[config.mk]
export PLATFORM = ihp-sg13g2
export DESIGN_NAME = serial_comparator_flat
export DESIGN_NICKNAME = d
export VERILOG_FILES = /design/src/rtl/serial_comparator_if.sv /design/src/rtl/serial_comparator.sv /design/src/flat_wrapper.sv
export SDC_FILE = /design/constraint.sdc
export NUM_CORES = 1
export LEC_CHECK = 0
export BUFFER_PORTS_ARGS = -buffer_cell sg13g2_buf_4
export CAP_MARGIN = 0
export CORE_MARGIN = 30
export CORE_UTILIZATION = 30
export DETAILED_ROUTE_END_ITERATION = 12
export PLACE_DENSITY = 0.47
export SLEW_MARGIN = 30
export SYNTH_ARGS = -nofsm -noshare
export SYNTH_HDL_FRONTEND = slang
export SYNTH_SLANG_ARGS = --single-unit
[constraint.sdc]
create_clock -name clk -period 0.85 [get_ports clk]
set_clock_uncertainty 0.15 [all_clocks]
set_input_delay 0.085 -clock clk [delete_from_list [all_inputs] [get_ports clk]]
set_output_delay 0.085 -clock clk [all_outputs]
set_load 0.005 [all_outputs]
[src/rtl/serial_comparator_if.sv]
// Handshake bundle between the ALU operand registers (master) and the serial comparator (slave).
// Carries the operands, the signed-mode select and the greater/equal/less result flags.
interface serial_comparator_if #(
    parameter int SIZE = 8
);
    logic            in_valid;
    logic            in_ready;
    logic [SIZE-1:0] a;
    logic [SIZE-1:0] b;
    logic            is_signed;
    logic            out_valid;
    logic            out_ready;
    logic            is_a_greater;
    logic            equal;
    logic            is_a_less;

    modport master (
        output in_valid, a, b, is_signed, out_ready,
        input  in_ready, out_valid, is_a_greater, equal, is_a_less
    );

    modport slave (
        input  in_valid, a, b, is_signed, out_ready,
        output in_ready, out_valid, is_a_greater, equal, is_a_less
    );
endinterface

[src/rtl/serial_comparator.sv]
// Serial MSB-first magnitude comparator, DIGIT bits per clock, signed or unsigned per transaction.
// Optional SERIAL_COMPARATOR_EARLY_EXIT_EN: finish on the first unequal digit instead of after all digits.
module serial_comparator #(
    parameter int SIZE  = 8,
    parameter int DIGIT = 2
) (
    input  logic                clk,
    input  logic                rst_n,
    serial_comparator_if.slave  bus
);
    localparam int NUM_DIGITS = SIZE / DIGIT;
    localparam int IDX_W      = (NUM_DIGITS > 1) ? $clog2(NUM_DIGITS) : 1;
    localparam logic [IDX_W-1:0] LAST_IDX = IDX_W'(NUM_DIGITS - 1);

    typedef enum logic [1:0] {
        IDLE = 2'd0,
        BUSY = 2'd1,
        DONE = 2'd2
    } state_t;

    state_t           state_q, state_d;
    logic [SIZE-1:0]  a_q, a_d;
    logic [SIZE-1:0]  b_q, b_d;
    logic [IDX_W-1:0] idx_q, idx_d;
    logic             gt_q, gt_d;
    logic             lt_q, lt_d;
    logic             out_valid_q, out_valid_d;
    logic             greater_q, greater_d;
    logic             equal_q, equal_d;
    logic             less_q, less_d;

    logic [SIZE-1:0]  sign_flip;
    logic [DIGIT-1:0] dig_a;
    logic [DIGIT-1:0] dig_b;
    logic             dig_gt;
    logic             dig_lt;
    logic             last_digit;

    // Flipping the sign bit maps two's-complement order onto unsigned order.
    assign sign_flip = {bus.is_signed, {(SIZE-1){1'b0}}};

    // Operands shift left each BUSY cycle so the current digit is always at the top.
    assign dig_a  = a_q[SIZE-1 -: DIGIT];
    assign dig_b  = b_q[SIZE-1 -: DIGIT];
    assign dig_gt = (dig_a > dig_b);
    assign dig_lt = (dig_a < dig_b);

`ifdef SERIAL_COMPARATOR_EARLY_EXIT_EN
    // No earlier digit can have differed, or BUSY would already have been left.
    assign last_digit = (idx_q == LAST_IDX) || dig_gt || dig_lt;
`else
    assign last_digit = (idx_q == LAST_IDX);
`endif

    always_comb begin
        state_d     = state_q;
        a_d         = a_q;
        b_d         = b_q;
        idx_d       = idx_q;
        gt_d        = gt_q;
        lt_d        = lt_q;
        out_valid_d = out_valid_q;
        greater_d   = greater_q;
        equal_d     = equal_q;
        less_d      = less_q;

        unique case (state_q)
            IDLE: begin
                if (bus.in_valid) begin
                    a_d     = bus.a ^ sign_flip;
                    b_d     = bus.b ^ sign_flip;
                    idx_d   = '0;
                    gt_d    = 1'b0;
                    lt_d    = 1'b0;
                    state_d = BUSY;
                end
            end
            BUSY: begin
                gt_d = gt_q | (~gt_q & ~lt_q & dig_gt);
                lt_d = lt_q | (~gt_q & ~lt_q & dig_lt);
                a_d  = a_q << DIGIT;
                b_d  = b_q << DIGIT;
                if (last_digit) begin
                    state_d     = DONE;
                    out_valid_d = 1'b1;
                    greater_d   = gt_d;
                    less_d      = lt_d;
                    equal_d     = ~gt_d & ~lt_d;
                end else begin
                    idx_d = idx_q + 1'b1;
                end
            end
            DONE: begin
                if (bus.out_ready) begin
                    state_d     = IDLE;
                    out_valid_d = 1'b0;
                    greater_d   = 1'b0;
                    equal_d     = 1'b0;
                    less_d      = 1'b0;
                end
            end
            default: begin
                state_d     = IDLE;
                out_valid_d = 1'b0;
                greater_d   = 1'b0;
                equal_d     = 1'b0;
                less_d      = 1'b0;
            end
        endcase
    end

    always_ff @(posedge clk) begin
        if (!rst_n) begin
            state_q     <= IDLE;
            a_q         <= '0;
            b_q         <= '0;
            idx_q       <= '0;
            gt_q        <= 1'b0;
            lt_q        <= 1'b0;
            out_valid_q <= 1'b0;
            greater_q   <= 1'b0;
            equal_q     <= 1'b0;
            less_q      <= 1'b0;
        end else begin
            state_q     <= state_d;
            a_q         <= a_d;
            b_q         <= b_d;
            idx_q       <= idx_d;
            gt_q        <= gt_d;
            lt_q        <= lt_d;
            out_valid_q <= out_valid_d;
            greater_q   <= greater_d;
            equal_q     <= equal_d;
            less_q      <= less_d;
        end
    end

    assign bus.in_ready     = rst_n && (state_q == IDLE);
    assign bus.out_valid    = out_valid_q;
    assign bus.is_a_greater = greater_q;
    assign bus.equal        = equal_q;
    assign bus.is_a_less    = less_q;
endmodule

[src/flat_wrapper.sv]
// flat-port wrapper written by rule: the top's interface ports become plain ports
module serial_comparator_flat 
#(
    parameter int SIZE  = 8,
    parameter int DIGIT = 2
)
  (clk, rst_n, bus_in_valid, bus_a, bus_b, bus_is_signed, bus_out_ready, bus_in_ready, bus_out_valid, bus_is_a_greater, bus_equal, bus_is_a_less);
  serial_comparator_if #(.SIZE(SIZE)) bus_i ();
  input  logic clk;
  input  logic rst_n;
  input wire logic [$bits(bus_i.in_valid)-1:0] bus_in_valid;
  input wire logic [$bits(bus_i.a)-1:0] bus_a;
  input wire logic [$bits(bus_i.b)-1:0] bus_b;
  input wire logic [$bits(bus_i.is_signed)-1:0] bus_is_signed;
  input wire logic [$bits(bus_i.out_ready)-1:0] bus_out_ready;
  output wire logic [$bits(bus_i.in_ready)-1:0] bus_in_ready;
  output wire logic [$bits(bus_i.out_valid)-1:0] bus_out_valid;
  output wire logic [$bits(bus_i.is_a_greater)-1:0] bus_is_a_greater;
  output wire logic [$bits(bus_i.equal)-1:0] bus_equal;
  output wire logic [$bits(bus_i.is_a_less)-1:0] bus_is_a_less;
  assign bus_i.in_valid = bus_in_valid;
  assign bus_i.a = bus_a;
  assign bus_i.b = bus_b;
  assign bus_i.is_signed = bus_is_signed;
  assign bus_i.out_ready = bus_out_ready;
  assign bus_in_ready = bus_i.in_ready;
  assign bus_out_valid = bus_i.out_valid;
  assign bus_is_a_greater = bus_i.is_a_greater;
  assign bus_equal = bus_i.equal;
  assign bus_is_a_less = bus_i.is_a_less;
  serial_comparator #(.SIZE(SIZE), .DIGIT(DIGIT)) u_core (.clk(clk), .rst_n(rst_n), .bus(bus_i));
endmodule
# Word-level counts from Yosys, hierarchy flattened
# Cells that the tools add are included.
[op_classes] n_addsub=1 order_cmp=2 n_eq_ne=7 muxes=23 bitwise_logic=13 n_reduce_logical=7
[op_table] operator="case mux 8 bit (2 select lines)" count=2
[op_table] operator="2-to-1 mux 8 bit" count=2
[op_table] operator="bitwise XOR 8 bit" count=2
[op_table] operator="case mux 1 bit (3 select lines)" count=4
[op_table] operator="2-to-1 mux 2 bit" count=5
[op_table] operator="AND reduction 3 bit" count=3
[op_table] operator="2-to-1 mux 1 bit" count=6
[op_table] operator="inequality test 2 bit (second input constant)" count=3
[op_table] operator="case mux 2 bit (3 select lines)" count=1
[op_table] operator="inverter 1 bit" count=5
[op_table] operator="AND 1 bit" count=4
[op_table] operator="== test 2 bit (second input constant)" count=2
[op_table] operator="case mux 1 bit (2 select lines)" count=2
[op_table] operator="case mux 2 bit (2 select lines)" count=1
[op_table] operator="adder 2 x 1 -> 2 bit (second input constant)" count=1
[op_table] operator="== test 2 x 1 -> 1 bit (second input constant)" count=1
[op_table] operator="> comparator 2 bit" count=1
[op_table] operator="zero test 2 bit" count=1
[op_table] operator="less-than comparator 2 bit" count=1
[op_table] operator="inequality test 2 x 1 -> 1 bit (second input constant)" count=1
[op_table] operator="bitwise OR 1 bit" count=2
[op_table] operator="AND reduction 2 bit" count=1
[op_table] operator="nonzero test 2 bit" count=1
[op_table] operator="logical AND 1 bit" count=1
[totals] reg_bits=26 input_bits=21 out_inout_bits=5

# Longest topological paths before layout
# Gate-level depths: netlist of the first run.
[depth] ltp_word=8 ltp_mapped=5 depth_no_buf=4

# Worst setup path before layout of the first run
# Ideal clock, no wire load.
[synth_path] kind="register to register" from="register u_core.state_q[1]" to="register u_core.b_q[2]" arrival_ns=0.666 t_required_ns=0.578 slack_ns=-0.088 stages_incl_launch_ff=6 path_buffers=1 synth_period_minus_slack_ns=0.938 cell_sequence="dfrbpq_1 > nand2b_1 > buf_8 > mux2_1 > nor2_1 > nor3_1"
[synth_via] elab_chain_len=3 word_cells_on_any_way=6 cone_classes="eq/ne (2); mux (1); reduce/logical (3)"
[synth_lines] item="start, declared" line_no="serial_comparator.sv:21" text="state_t state_q, state_d;"
[synth_lines] item="start signal, assigned" line_no="serial_comparator.sv:125" text="state_q <= state_d;"
[synth_lines] item="== test 2 x 1 -> 1 bit / zero test 2 bit (equally long branches)" line_no="serial_comparator.sv:67" text="unique case (state_q)"
[synth_lines] item="nonzero test 2 bit (no line) / inequality test 2 bit (equally long branches)"
[synth_lines] item="AND reduction 2 bit (no line)"
[synth_lines] item="end signal, assigned" line_no="serial_comparator.sv:116" text="b_q <= '0;"
[synth_lines] item="end signal, assigned" line_no="serial_comparator.sv:127" text="b_q <= b_d;"
[synth_lines] item="end, declared" line_no="serial_comparator.sv:23" text="logic [SIZE-1:0] b_q, b_d;"
# Parallel ways exist; a longest one is shown, timed or not.
# A chain may end at the register's enable or synchronous reset.

# Final worst setup path of the first run
[layout_path] from="register u_core.state_q[1]" to="output bus_in_ready"
[layout_via] elab_chain_len=2
[layout_lines] item="zero test 2 bit" line_no="serial_comparator.sv:138" text="assign bus.in_ready = rst_n && (state_q == IDLE);"
[layout_lines] item="logical AND 1 bit" line_no="serial_comparator.sv:138"
[layout_lines] item="end, declared" line_no="flat_wrapper.sv:16" text="output wire logic [$bits(bus_i.in_ready)-1:0] bus_in_ready;"
# No other way between the ends.

==> impl_metrics.csv, run 1 <==
group,metric,value,unit
run_status,status,"finished, violations left",
run_status,violations,"negative hold slack, negative setup slack",
power,p_leak,0.310,uW
floorplanning,core.rowCount,24,
clock_tree,clk_pin_slew,0.05,ns
floorplanning,core-area,0.00832,sq mm
final_layout,antenna_cells,0,
critical_path,cp_num_cells,4,
hold_path,hold_path_class,"input port to flip-flop",
flow_run,max_cap_violations,0,
global_route,antenna_found_initial,0,
global_route,grt_pass1_wl,8660,microns
detailed_routing,detail-route-antenna-nets,0,
sta,rsz0062_at_grt,"yes",
critical_path,slowest_delay,0.21,ns
synthesis,synth_top_area_cell,"dfrbpq_1",
final_layout,drive_gt1_frac,0.309,
synthesis,yosysUniqueCellTypes,29,
critical_path,critPathBufInv,2,
placement,io_buffers,25,
clock_tree,clkLatencyLatePin,0.20,ns
critical_path,worst_ep_arrival_time,0.74,ns
clock_tree,cts.hold.buffers_added,3,
synthesis,synth.ff_latch_count,26,
clock_tree,ctsHtreeMaxLevel,2,
critical_path,cp-end-kind,"output port",
final_layout,fillers,536,
critical_path,path_cells,"buf_8, nand2b_2, nor2_2, buf_4",
critical_path,start_kind,"flip-flop",
clock_tree,cts.sinks,26,
floorplanning,chipHeight,152,microns
sta,fmax,1030,MHz
sta,relSlewSlack,0.937,
critical_path,crit_slowest_cell,"dfrbpq_2",
synthesis,synth_common_cells,"29 x nor2_1, 26 x dfrbpq_1, 14 x o21ai_1",
global_route,grt.overflow.total,0,
synthesis,synthTopCellsByArea,"dfrbpq_1 50%, nor2_1 8.2%, mux2_1 7.1%, o21ai_1 5.0%, nor3_1 3.9%",
clock_tree,cts_root_buf,"buf_4",
final_layout,fin_cells,249,
detailed_routing,first_pass_iters,4,
clock_tree,clock_tree.buffer_depth,2,
power,ir_worst_vdd,5.13,mV
synthesis,syn_area,0.00256,sq mm
global_route,grt_max_degree,9,
global_route,grtUsagemetal3,0.0507,
detailed_routing,drt_iter0_markers,52,
detailed_routing,vias_per_cell,4.96,
detailed_routing,drt_wl_total,5230,microns
critical_path,r2r_cells,5,
floorplanning,io_pins,26,
detailed_routing,routed-via-count,1236,
synthesis,synth_top_area_frac,0.498,
clock_tree,tritoncts,"done",
global_route,grtUsageTotal,0.0328,
sta,finalWorstSetupSlack,-0.124,ns
critical_path,worst-setup-path-type,"flip-flop to output port",
sta,worst_pin_slew,0.159,ns
floorplanning,die-width,152,microns
detailed_routing,wire_per_inst,21.0,microns
critical_path,crit_required,0.61,ns
placement,gp_congestion,0.493,
synthesis,syn_avg_cell_area,16.5,sq um
synthesis,postSynthCellCount,155,
final_layout,areaGrowthSynthToFinish,41.7,%
sta,drv_fanout,0,
sta,period_minus_slack,0.974,ns
global_route,grt_busiest_layer,"Metal2",
global_route,gr-usage-metal4,0.000384,
detailed_routing,drcViolationCount,0,
placement,dp.cells,232,
global_route,grt_pass1_vias,1411,
sta,period_share,1.15,
critical_path,path_delay_family,"flip-flops",
sta,holdWs,-0.0194,ns
final_layout,fin_nets,269,
floorplanning,die_area,0.0232,sq mm
sta,final_hold_viol_count,1,
synthesis,seq_area_frac_synth,0.498,
critical_path,path_max_fanout,5,
sta,setup_viol,27,
synthesis,synthFlopType,"dfrbpq_1",
synthesis,yosysWarnings,1,
final_layout,fin_util,0.436,
power,powerDensity,738,mW/mm^2
placement,dp_hpwl,4210,microns
hold_path,hold-path-cell-count,4,
floorplanning,nWellTaps,0,
sta,maxSlewViolCount,0,
global_route,metal2_usage,0.0838,
synthesis,yosysMostFrequentCell,"nor2_1",
clock_tree,cts_made_buffers,5,
floorplanning,start_util,0.307,
[final cells by class]
cell class / instances / area, sq um / share of cell area
clock buffers: 6 / 79.8 / 0.0220
clock inverters: 2 / 10.9 / 0.00300
inverters: 7 / 39.9 / 0.0110
multi-input cells: 114 / 1240 / 0.343
flip-flops and latches: 26 / 1280 / 0.353
tie cells: 26 / 189 / 0.0521
repair buffers: 68 / 784 / 0.216
[state kept, by name, summed over array words and instances (netlist names)]
| name | flops |
|---|---|
| u_core.lt_q | 1 |
| u_core.state_q | 2 |
| u_core.bus.equal | 1 |
| u_core.idx_q | 2 |
| u_core.bus.is_a_less | 1 |
| u_core.a_q | 8 |
| u_core.bus.is_a_greater | 1 |
| u_core.b_q | 8 |
| u_core.bus.out_valid | 1 |
| u_core.gt_q | 1 |
[worst paths after layout]
path | from | endpoint | slack (ns)
max | u_core.state_q[1]$_SDFFE_PN0P_ | bus_in_ready | -0.12
min | rst_n | u_core.state_q[0]$_SDFFE_PN0P_ | -0.02
max reg2reg | u_core.state_q[0]$_SDFFE_PN0P_ | u_core.idx_q[0]$_SDFFE_PN0P_ | -0.12
min reg2reg | u_core.bus.equal$_SDFFE_PN0P_ | u_core.bus.equal$_SDFFE_PN0P_ | 0.15
[worst reg2reg max path, stage by stage, from the launching register on]
cell and delay, ns:
dfrbpq_2 0.22, nor2_2 0.09, or2_1 0.13, buf_2 0.11, a22oi_1 0.07, nor2_1 0.07
[metal layers]
layer / wire length, microns / up-vias
Metal5: 0 / -
Metal4: 76 / 0
Metal3: 2120 / 17
Metal2: 3040 / 512
Metal1: - / 707
[power by group]
part,internal [uW],switching (uW)
sequential,1740,31.8
clock,238,280
combinational,219,169
total,2190,480
[logic make-up after synthesis]
kind of cell,after synthesis,share of synthesized area
buffers and inverters,14,0.0539
XOR/XNOR,2,0.0114
other,1,0.00284
multiplexers,10,0.0710
AND/OR/NAND/NOR,73,0.253
flip-flops,26,0.498
AO/OA/AOI/OAI,29,0.109
[per-stage QoR]
step	TNS, ns	area [sq um]	total power [uW]	setup WS (ns)
4_1_cts	-2.52	3520	2670	-0.141
3_3_place_gp	-1.95	3290	2120	-0.129
5_1_grt	-3.70	3620	2780	-0.177
2_1_floorplan	-0.572	2740	1990	-0.0490
6_report	-2.31	3620	2670	-0.124
3_5_place_dp	-2.23	3290	2120	-0.137
[cell usage in the layout (no fill, tap or decap), drive strengths merged]
cell and n:
nor4 1, and3 2, xnor2 2, mux2 10, nand2 10, tiehi 26
or2 1, a21oi 7, buf 71, o21ai 14, dfrbpq 26, and2 4
or4 1, a21o 1, and4 1, nor2 31, inv 9, a22oi 7
nor2b 6, nor3 11, dlygate4sd3 3, nand3 1, nand2b 4
[what timing repair did]
action,in CTS,in global routing
setup buffers,7,3
setup endpoints to repair,26,27
gates resized for setup,12,19
endpoints found under the hold margin,9,1
pin swaps,21,17
(Power assumes the default switching activity.)
==> run 2: changes to the inputs <==
- SLEW_MARGIN: 30 -> 25
- clock period: 0.85 -> 0.8 ns (I/O delays scaled with it)
==> run 2 against run 1 <==
Combinational power grew 11%. Critical path type unchanged. Sequential power rose by 6%. Sequential cell count did not move. Largest cell class is now multi-input gates. Final cell count grew 1.6%. Critical path depth is 1 higher. Sequential share of layout area fell by 1.6 points. Power up 6.7%. Die area unchanged. Hold slack lost 0.069 ns. Via count is 3.1% higher. The run still ends with negative hold slack, negative setup slack unresolved.
==> impl_metrics.csv, run 2 (synthesis gave the netlist of run 1 again) <==
group,metric,value,unit
critical_path,cp-end-kind,"output port",
final_layout,areaGrowthSynthToFinish,48.5,%
clock_tree,clk_pin_slew,0.05,ns
global_route,grt_max_degree,9,
global_route,antenna_found_initial,0,
detailed_routing,vias_per_cell,5.04,
sta,worst_pin_slew,0.163,ns
placement,dp_hpwl,4330,microns
final_layout,reg_top3,"u_core.a_q: 8 flops, u_core.b_q: 8 flops",
sta,rsz0062_at_grt,"yes",
floorplanning,io_pins,26,
clock_tree,clock_tree.buffer_depth,2,
power,ir_worst_vdd,8.77,mV
hold_path,hold_path_class,"input port to flip-flop",
sta,finalWorstSetupSlack,-0.244,ns
power,p_leak,0.302,uW
detailed_routing,drt_iter0_markers,84,
critical_path,path_max_fanout,2,
detailed_routing,wl_metal2,3380,microns
placement,io_buffers,25,
global_route,grt.overflow.total,0,
sta,final_hold_viol_count,8,
placement,dp.cells,234,
power,powerDensity,752,mW/mm^2
global_route,grt_pass1_vias,1407,
final_layout,seqCellArea,0.00128,sq mm
sta,period_minus_slack,1.04,ns
detailed_routing,drt_wl_total,5580,microns
placement,gp_congestion,0.496,
floorplanning,nWellTaps,0,
detailed_routing,first_pass_iters,4,
power,pwr-share-comb,0.151,
clock_tree,clkLatencyLatePin,0.20,ns
floorplanning,die_area,0.0232,sq mm
floorplanning,die-width,152,microns
critical_path,worst_ep_arrival_time,0.81,ns
clock_tree,ctsHtreeMaxLevel,2,
clock_tree,cts_root_buf,"buf_4",
detailed_routing,routed-via-count,1274,
critical_path,worst-setup-path-type,"flip-flop to output port",
global_route,grt_pass1_wl,8820,microns
detailed_routing,drcViolationCount,0,
final_layout,fillers,529,
detailed_routing,dr_wl_metal4,26,microns
sta,relSlewSlack,0.935,
critical_path,crit_required,0.57,ns
power,sw_frac_of_total,0.180,
power,clkPwrFrac,0.191,
power,power_frac_seq,0.658,
clock_tree,cts.sinks,26,
floorplanning,core-area,0.00832,sq mm
final_layout,drive_gt1_frac,0.344,
final_layout,fin_cells,253,
final_layout,fin_util,0.456,
power,p_sw,514,uW
final_layout,multi_input_area,0.00128,sq mm
final_layout,final_cell_mix,"32 x buf_1, 29 x buf_4, 26 x tiehi",
run_status,status,"finished, violations left",
power,p_int,2340,uW
run_status,violations,"negative hold slack, negative setup slack",
sta,fmax,958,MHz
detailed_routing,metal3WireLength,2170,microns
flow_run,max_cap_violations,0,
global_route,grtUsageTotal,0.0333,
floorplanning,chipHeight,152,microns
detailed_routing,top_layer,"Metal4",
clock_tree,tritoncts,"done",
critical_path,r2r_cells,7,
sta,setup_viol,27,
final_layout,fin_nets,273,
hold_path,hold-path-cell-count,2,
clock_tree,cts_made_buffers,5,
sta,maxSlewViolCount,0,
floorplanning,core.rowCount,24,
sta,period_share,1.30,
final_layout,antenna_cells,0,
sta,holdWs,-0.0882,ns
final_layout,final_common_cell,"buf_1",
detailed_routing,detail-route-antenna-nets,0,
critical_path,start_kind,"flip-flop",
sta,drv_fanout,0,
detailed_routing,wire_per_inst,22.0,microns
floorplanning,start_util,0.307,
clock_tree,cts.hold.buffers_added,1,
run 2: changes by cell type in the layout (fill, tap and decap cells not counted), moves of 2 or more:
cell	previous run	this run
buf_1	28	32
buf_2	9	5
a21oi_1	6	3
nor2_2	8	11
dlygate4sd3_1	3	1
nor2_1	23	20
nor3_2	7	9
nor3_1	4	2
buf_8	4	10
a21oi_2	1	4
run 2: routing by layer:
| layer | track usage | vias up |
|---|---|---|
| Metal1 | - | 715 |
| Metal2 | 0.0878 | 555 |
| Metal3 | 0.0499 | 4 |
| Metal4 | 0 | 0 |
| Metal5 | 0 | - |
run 2: layout make-up:
type | count | area share
tie | 26 | 0.0497
clock inverter | 2 | 0.00287
timing repair buffer | 72 | 0.241
multi-input combinational | 114 | 0.337
clock buffer | 6 | 0.0210
sequential | 26 | 0.337
inverter | 7 | 0.0105
run 2: stage by stage:
step	total power [uW]	setup TNS (ns)	area, sq um	worst slack, ns	hold slack [ns]
2_1_floorplan	2120	-1.36	2760	-0.0990	0.0682
3_3_place_gp	2260	-3.30	3310	-0.165	0.117
3_5_place_dp	2260	-3.72	3310	-0.179	0.116
4_1_cts	2830	-5.18	3510	-0.259	-0.102
5_1_grt	2970	-6.78	3800	-0.290	-0.105
6_report	2850	-5.51	3800	-0.244	-0.0882
run 2: what timing repair did:
action,4_1_cts,5_1_grt
setup endpoints to repair,27,27
resized for setup,12,33
hold endpoints to repair,8,5
pin swaps,10,15
setup buffers,6,6
run 2: critical path, stage by stage (launching register included):
cell and delay (ns):
dfrbpq_2 0.21, buf_8 0.08, buf_8 0.07, nand2b_2 0.11
nor2_2 0.07, buf_8 0.08
run 2: worst paths after layout:
kind	from	to	slack, ns
setup reg to reg	u_core.state_q[1]$_SDFFE_PN0P_	u_core.gt_q$_SDFFE_PN0P_	-0.24
hold reg to reg	u_core.bus.equal$_SDFFE_PN0P_	u_core.bus.equal$_SDFFE_PN0P_	0.14
hold / removal	rst_n	u_core.a_q[1]$_SDFFE_PN0P_	-0.09
setup / recovery	u_core.state_q[1]$_SDFFE_PN0P_	bus_in_ready	-0.24
run 2: power by group through the flow:
stage	registers (uW)	logic, uW	clock network [uW]
after floorplan	1890	227	0
after CTS	1880	381	571
after global routing	1880	472	616
final	1880	431	544
after global placement	1900	357	0
after detailed placement	1900	359	0
==> run 3: changes to the inputs <==
- ABC_AREA: default -> 1
- CORE_UTILIZATION: 30 -> 40
- PLACE_DENSITY: 0.47 -> 0.61
==> run 3 against run 2 <==
The run still ends with negative hold slack, negative setup slack unresolved. Sequential cell count stayed put. Sequential power hardly changed. Synthesized area is 8.1% lower. Synthesized cell count is 1.9% lower. Final area is 2.4% higher. Global-route usage is 0.54 points higher. Clock power is 4.8% lower. Combinational power is 31% higher. Via count is 4.9% higher. Critical path type is now flip-flop to flip-flop. Largest power group unchanged.
==> impl_metrics.csv, run 3 <==
group,metric,value,unit
run_status,status,"finished, violations left",
run_status,violations,"negative hold slack, negative setup slack",
floorplanning,io_pins,26,
synthesis,synth.ff_latch_count,26,
floorplanning,die_area,0.0187,sq mm
synthesis,yosysUniqueCellTypes,19,
floorplanning,die-width,137,microns
global_route,grtUsagemetal3,0.0543,
detailed_routing,routed-via-count,1336,
global_route,metal2_usage,0.107,
synthesis,synth_top_area_frac,0.542,
critical_path,start_kind,"flip-flop",
final_layout,reg_top3,"u_core.a_q: 8 flops, u_core.b_q: 8 flops",
sta,finalWorstSetupSlack,-0.271,ns
sta,fmax,934,MHz
clock_tree,cts_root_buf,"buf_4",
final_layout,fin_util,0.674,
placement,dp_hpwl,3770,microns
final_layout,final_cell_mix,"36 x buf_1, 31 x buf_4, 26 x tiehi",
floorplanning,start_util,0.407,
power,p_leak,0.149,uW
floorplanning,core-area,0.00577,sq mm
detailed_routing,wl_metal2,3150,microns
placement,pre_cts_ws,-0.230,ns
detailed_routing,first_pass_iters,4,
power,ir_worst_vdd,7.66,mV
detailed_routing,detail-route-antenna-nets,0,
sta,period_minus_slack,1.07,ns
floorplanning,core.rowCount,20,
synthesis,syn_area,0.00235,sq mm
synthesis,synthTopCellsByArea,"dfrbpq_1 54%, a21oi_1 12%, o21ai_1 7.7%, nand2_1 5.9%, nor2b_1 4.2%",
synthesis,synth_top_area_cell,"dfrbpq_1",
critical_path,crit_slowest_cell,"dfrbpq_2",
sta,drv_fanout,0,
detailed_routing,drt_wl_total,5400,microns
global_route,grt_max_degree,9,
sta,holdWs,-0.0150,ns
sta,setup_viol,27,
flow_run,max_cap_violations,0,
synthesis,yosysWarnings,1,
global_route,grt_pass1_vias,1302,
synthesis,synthFlopType,"dfrbpq_1",
sta,final_hold_viol_count,3,
detailed_routing,drt_iter0_markers,44,
hold_path,hold_path_class,"input port to flip-flop",
detailed_routing,wire_per_inst,20.1,microns
final_layout,final_common_cell,"buf_1",
global_route,grt.overflow.total,0,
final_layout,areaGrowthSynthToFinish,65.5,%
final_layout,drive_gt1_frac,0.325,
detailed_routing,metal3WireLength,2090,microns
clock_tree,ctsHtreeMaxLevel,2,
clock_tree,clkLatencyLatePin,0.19,ns
sta,fin_tns_setup,-5.61,ns
power,powerDensity,767,mW/mm^2
critical_path,worst-setup-path-type,"flip-flop to flip-flop",
critical_path,cp-end-kind,"flip-flop",
clock_tree,clock_tree.buffer_depth,2,
sta,maxSlewViolCount,0,
global_route,grt_pass1_wl,7880,microns
global_route,antenna_found_initial,0,
critical_path,slowest_delay,0.21,ns
synthesis,syn_avg_cell_area,15.5,sq um
clock_tree,tritoncts,"done",
detailed_routing,dr_wl_metal4,158,microns
global_route,gr-usage-metal4,0,
clock_tree,cts_made_buffers,5,
synthesis,seq_area_frac_synth,0.542,
placement,dp.cells,238,
final_layout,antenna_cells,0,
placement,io_buffers,25,
final_layout,fin_nets,289,
floorplanning,nWellTaps,0,
global_route,grtUsageTotal,0.0388,
floorplanning,chipHeight,137,microns
critical_path,path_max_fanout,4,
synthesis,postSynthCellCount,152,
sta,period_share,1.34,
final_layout,fin_cells,268,
sta,relSlewSlack,0.917,
synthesis,yosysMostFrequentCell,"a21oi_1",
clock_tree,cts.sinks,26,
placement,gp_congestion,0.514,
global_route,grt_busiest_layer,"Metal2",
sta,worst_pin_slew,0.208,ns
detailed_routing,vias_per_cell,4.99,
detailed_routing,drcViolationCount,0,
synthesis,synth_common_cells,"32 x a21oi_1, 26 x dfrbpq_1, 20 x o21ai_1",
clock_tree,clk_pin_slew,0.05,ns
critical_path,crit_required,0.73,ns
critical_path,path_cells,"inv_4, nor2_2, buf_2, nand2_2, nand3_1, inv_1, o21ai_1, nor2_1",
sta,rsz0062_at_grt,"yes",
critical_path,worst_ep_arrival_time,1.00,ns
[run 3: worst paths after layout]
path / start / end / slack [ns] / depth (start not counted)
hold / removal: bus_a[3] / u_core.a_q[3]$_SDFFE_PN0P_ / -0.01 / 4
setup / recovery: u_core.state_q[0]$_SDFFE_PN0P_ / u_core.bus.is_a_less$_SDFFE_PN0P_ / -0.27 / 8
setup reg to reg: u_core.state_q[0]$_SDFFE_PN0P_ / u_core.bus.is_a_less$_SDFFE_PN0P_ / -0.27 / 8
hold reg to reg: u_core.bus.out_valid$_SDFFE_PN0P_ / u_core.bus.out_valid$_SDFFE_PN0P_ / 0.16 / 2
[run 3: cell type report]
cell class,count,area (sq um)
clock buffers,5,72.6
inverters,12,94.3
clock inverters,2,10.9
tie cells,26,189
repair buffers,90,1180
flip-flops and latches,26,1280
fillers,292,1880
multi-input cells,107,1070
[run 3: logic make-up after synthesis]
group / after synthesis / synth area share
flops: 26 / 0.542
buf+inv: 18 / 0.0525
simple gates: 49 / 0.171
xor+xnor: 2 / 0.0124
other cells: 1 / 0.00309
compound gates: 56 / 0.219
[run 3: routing by layer]
| layer | up-vias | part of all wire |
|---|---|---|
| Metal3 | 27 | 0.39 |
| Metal2 | 575 | 0.58 |
| Metal5 | - | 0 |
| Metal1 | 734 | - |
| Metal4 | 0 | 0.029 |
[run 3: stage by stage]
step                hold slack [ns]  power, uW  area [sq um]
floorplan                    0.0667       2110          2540
global placement              0.119       2280          3180
detailed placement            0.129       2290          3180
CTS                         -0.0824       2870          3520
global route                -0.0186       3110          3890
finish                      -0.0150       2980          3890
[run 3: repair_timing]
item	CTS	global route
hold buffers	9	3
endpoints found under the hold margin	14	5
pin swaps	6	16
gates resized for setup	22	37
setup buffers	8	7
gates cloned	0	0
endpoints found under the setup margin	27	27
[run 3: power by group]
group / switching (uW) / total (uW) / internal (uW)
Sequential: 37.3 / 1900 / 1860
Clock: 279 / 518 / 239
Combinational: 250 / 564 / 314
Total: 567 / 2980 / 2420
[run 3: worst max-delay path: cells and delay by family (launching register included)]
kind / cells / cell delay [ns]
simple gates: 4 / 0.30
flops: 1 / 0.21
buf+inv: 3 / 0.21
compound gates: 1 / 0.11
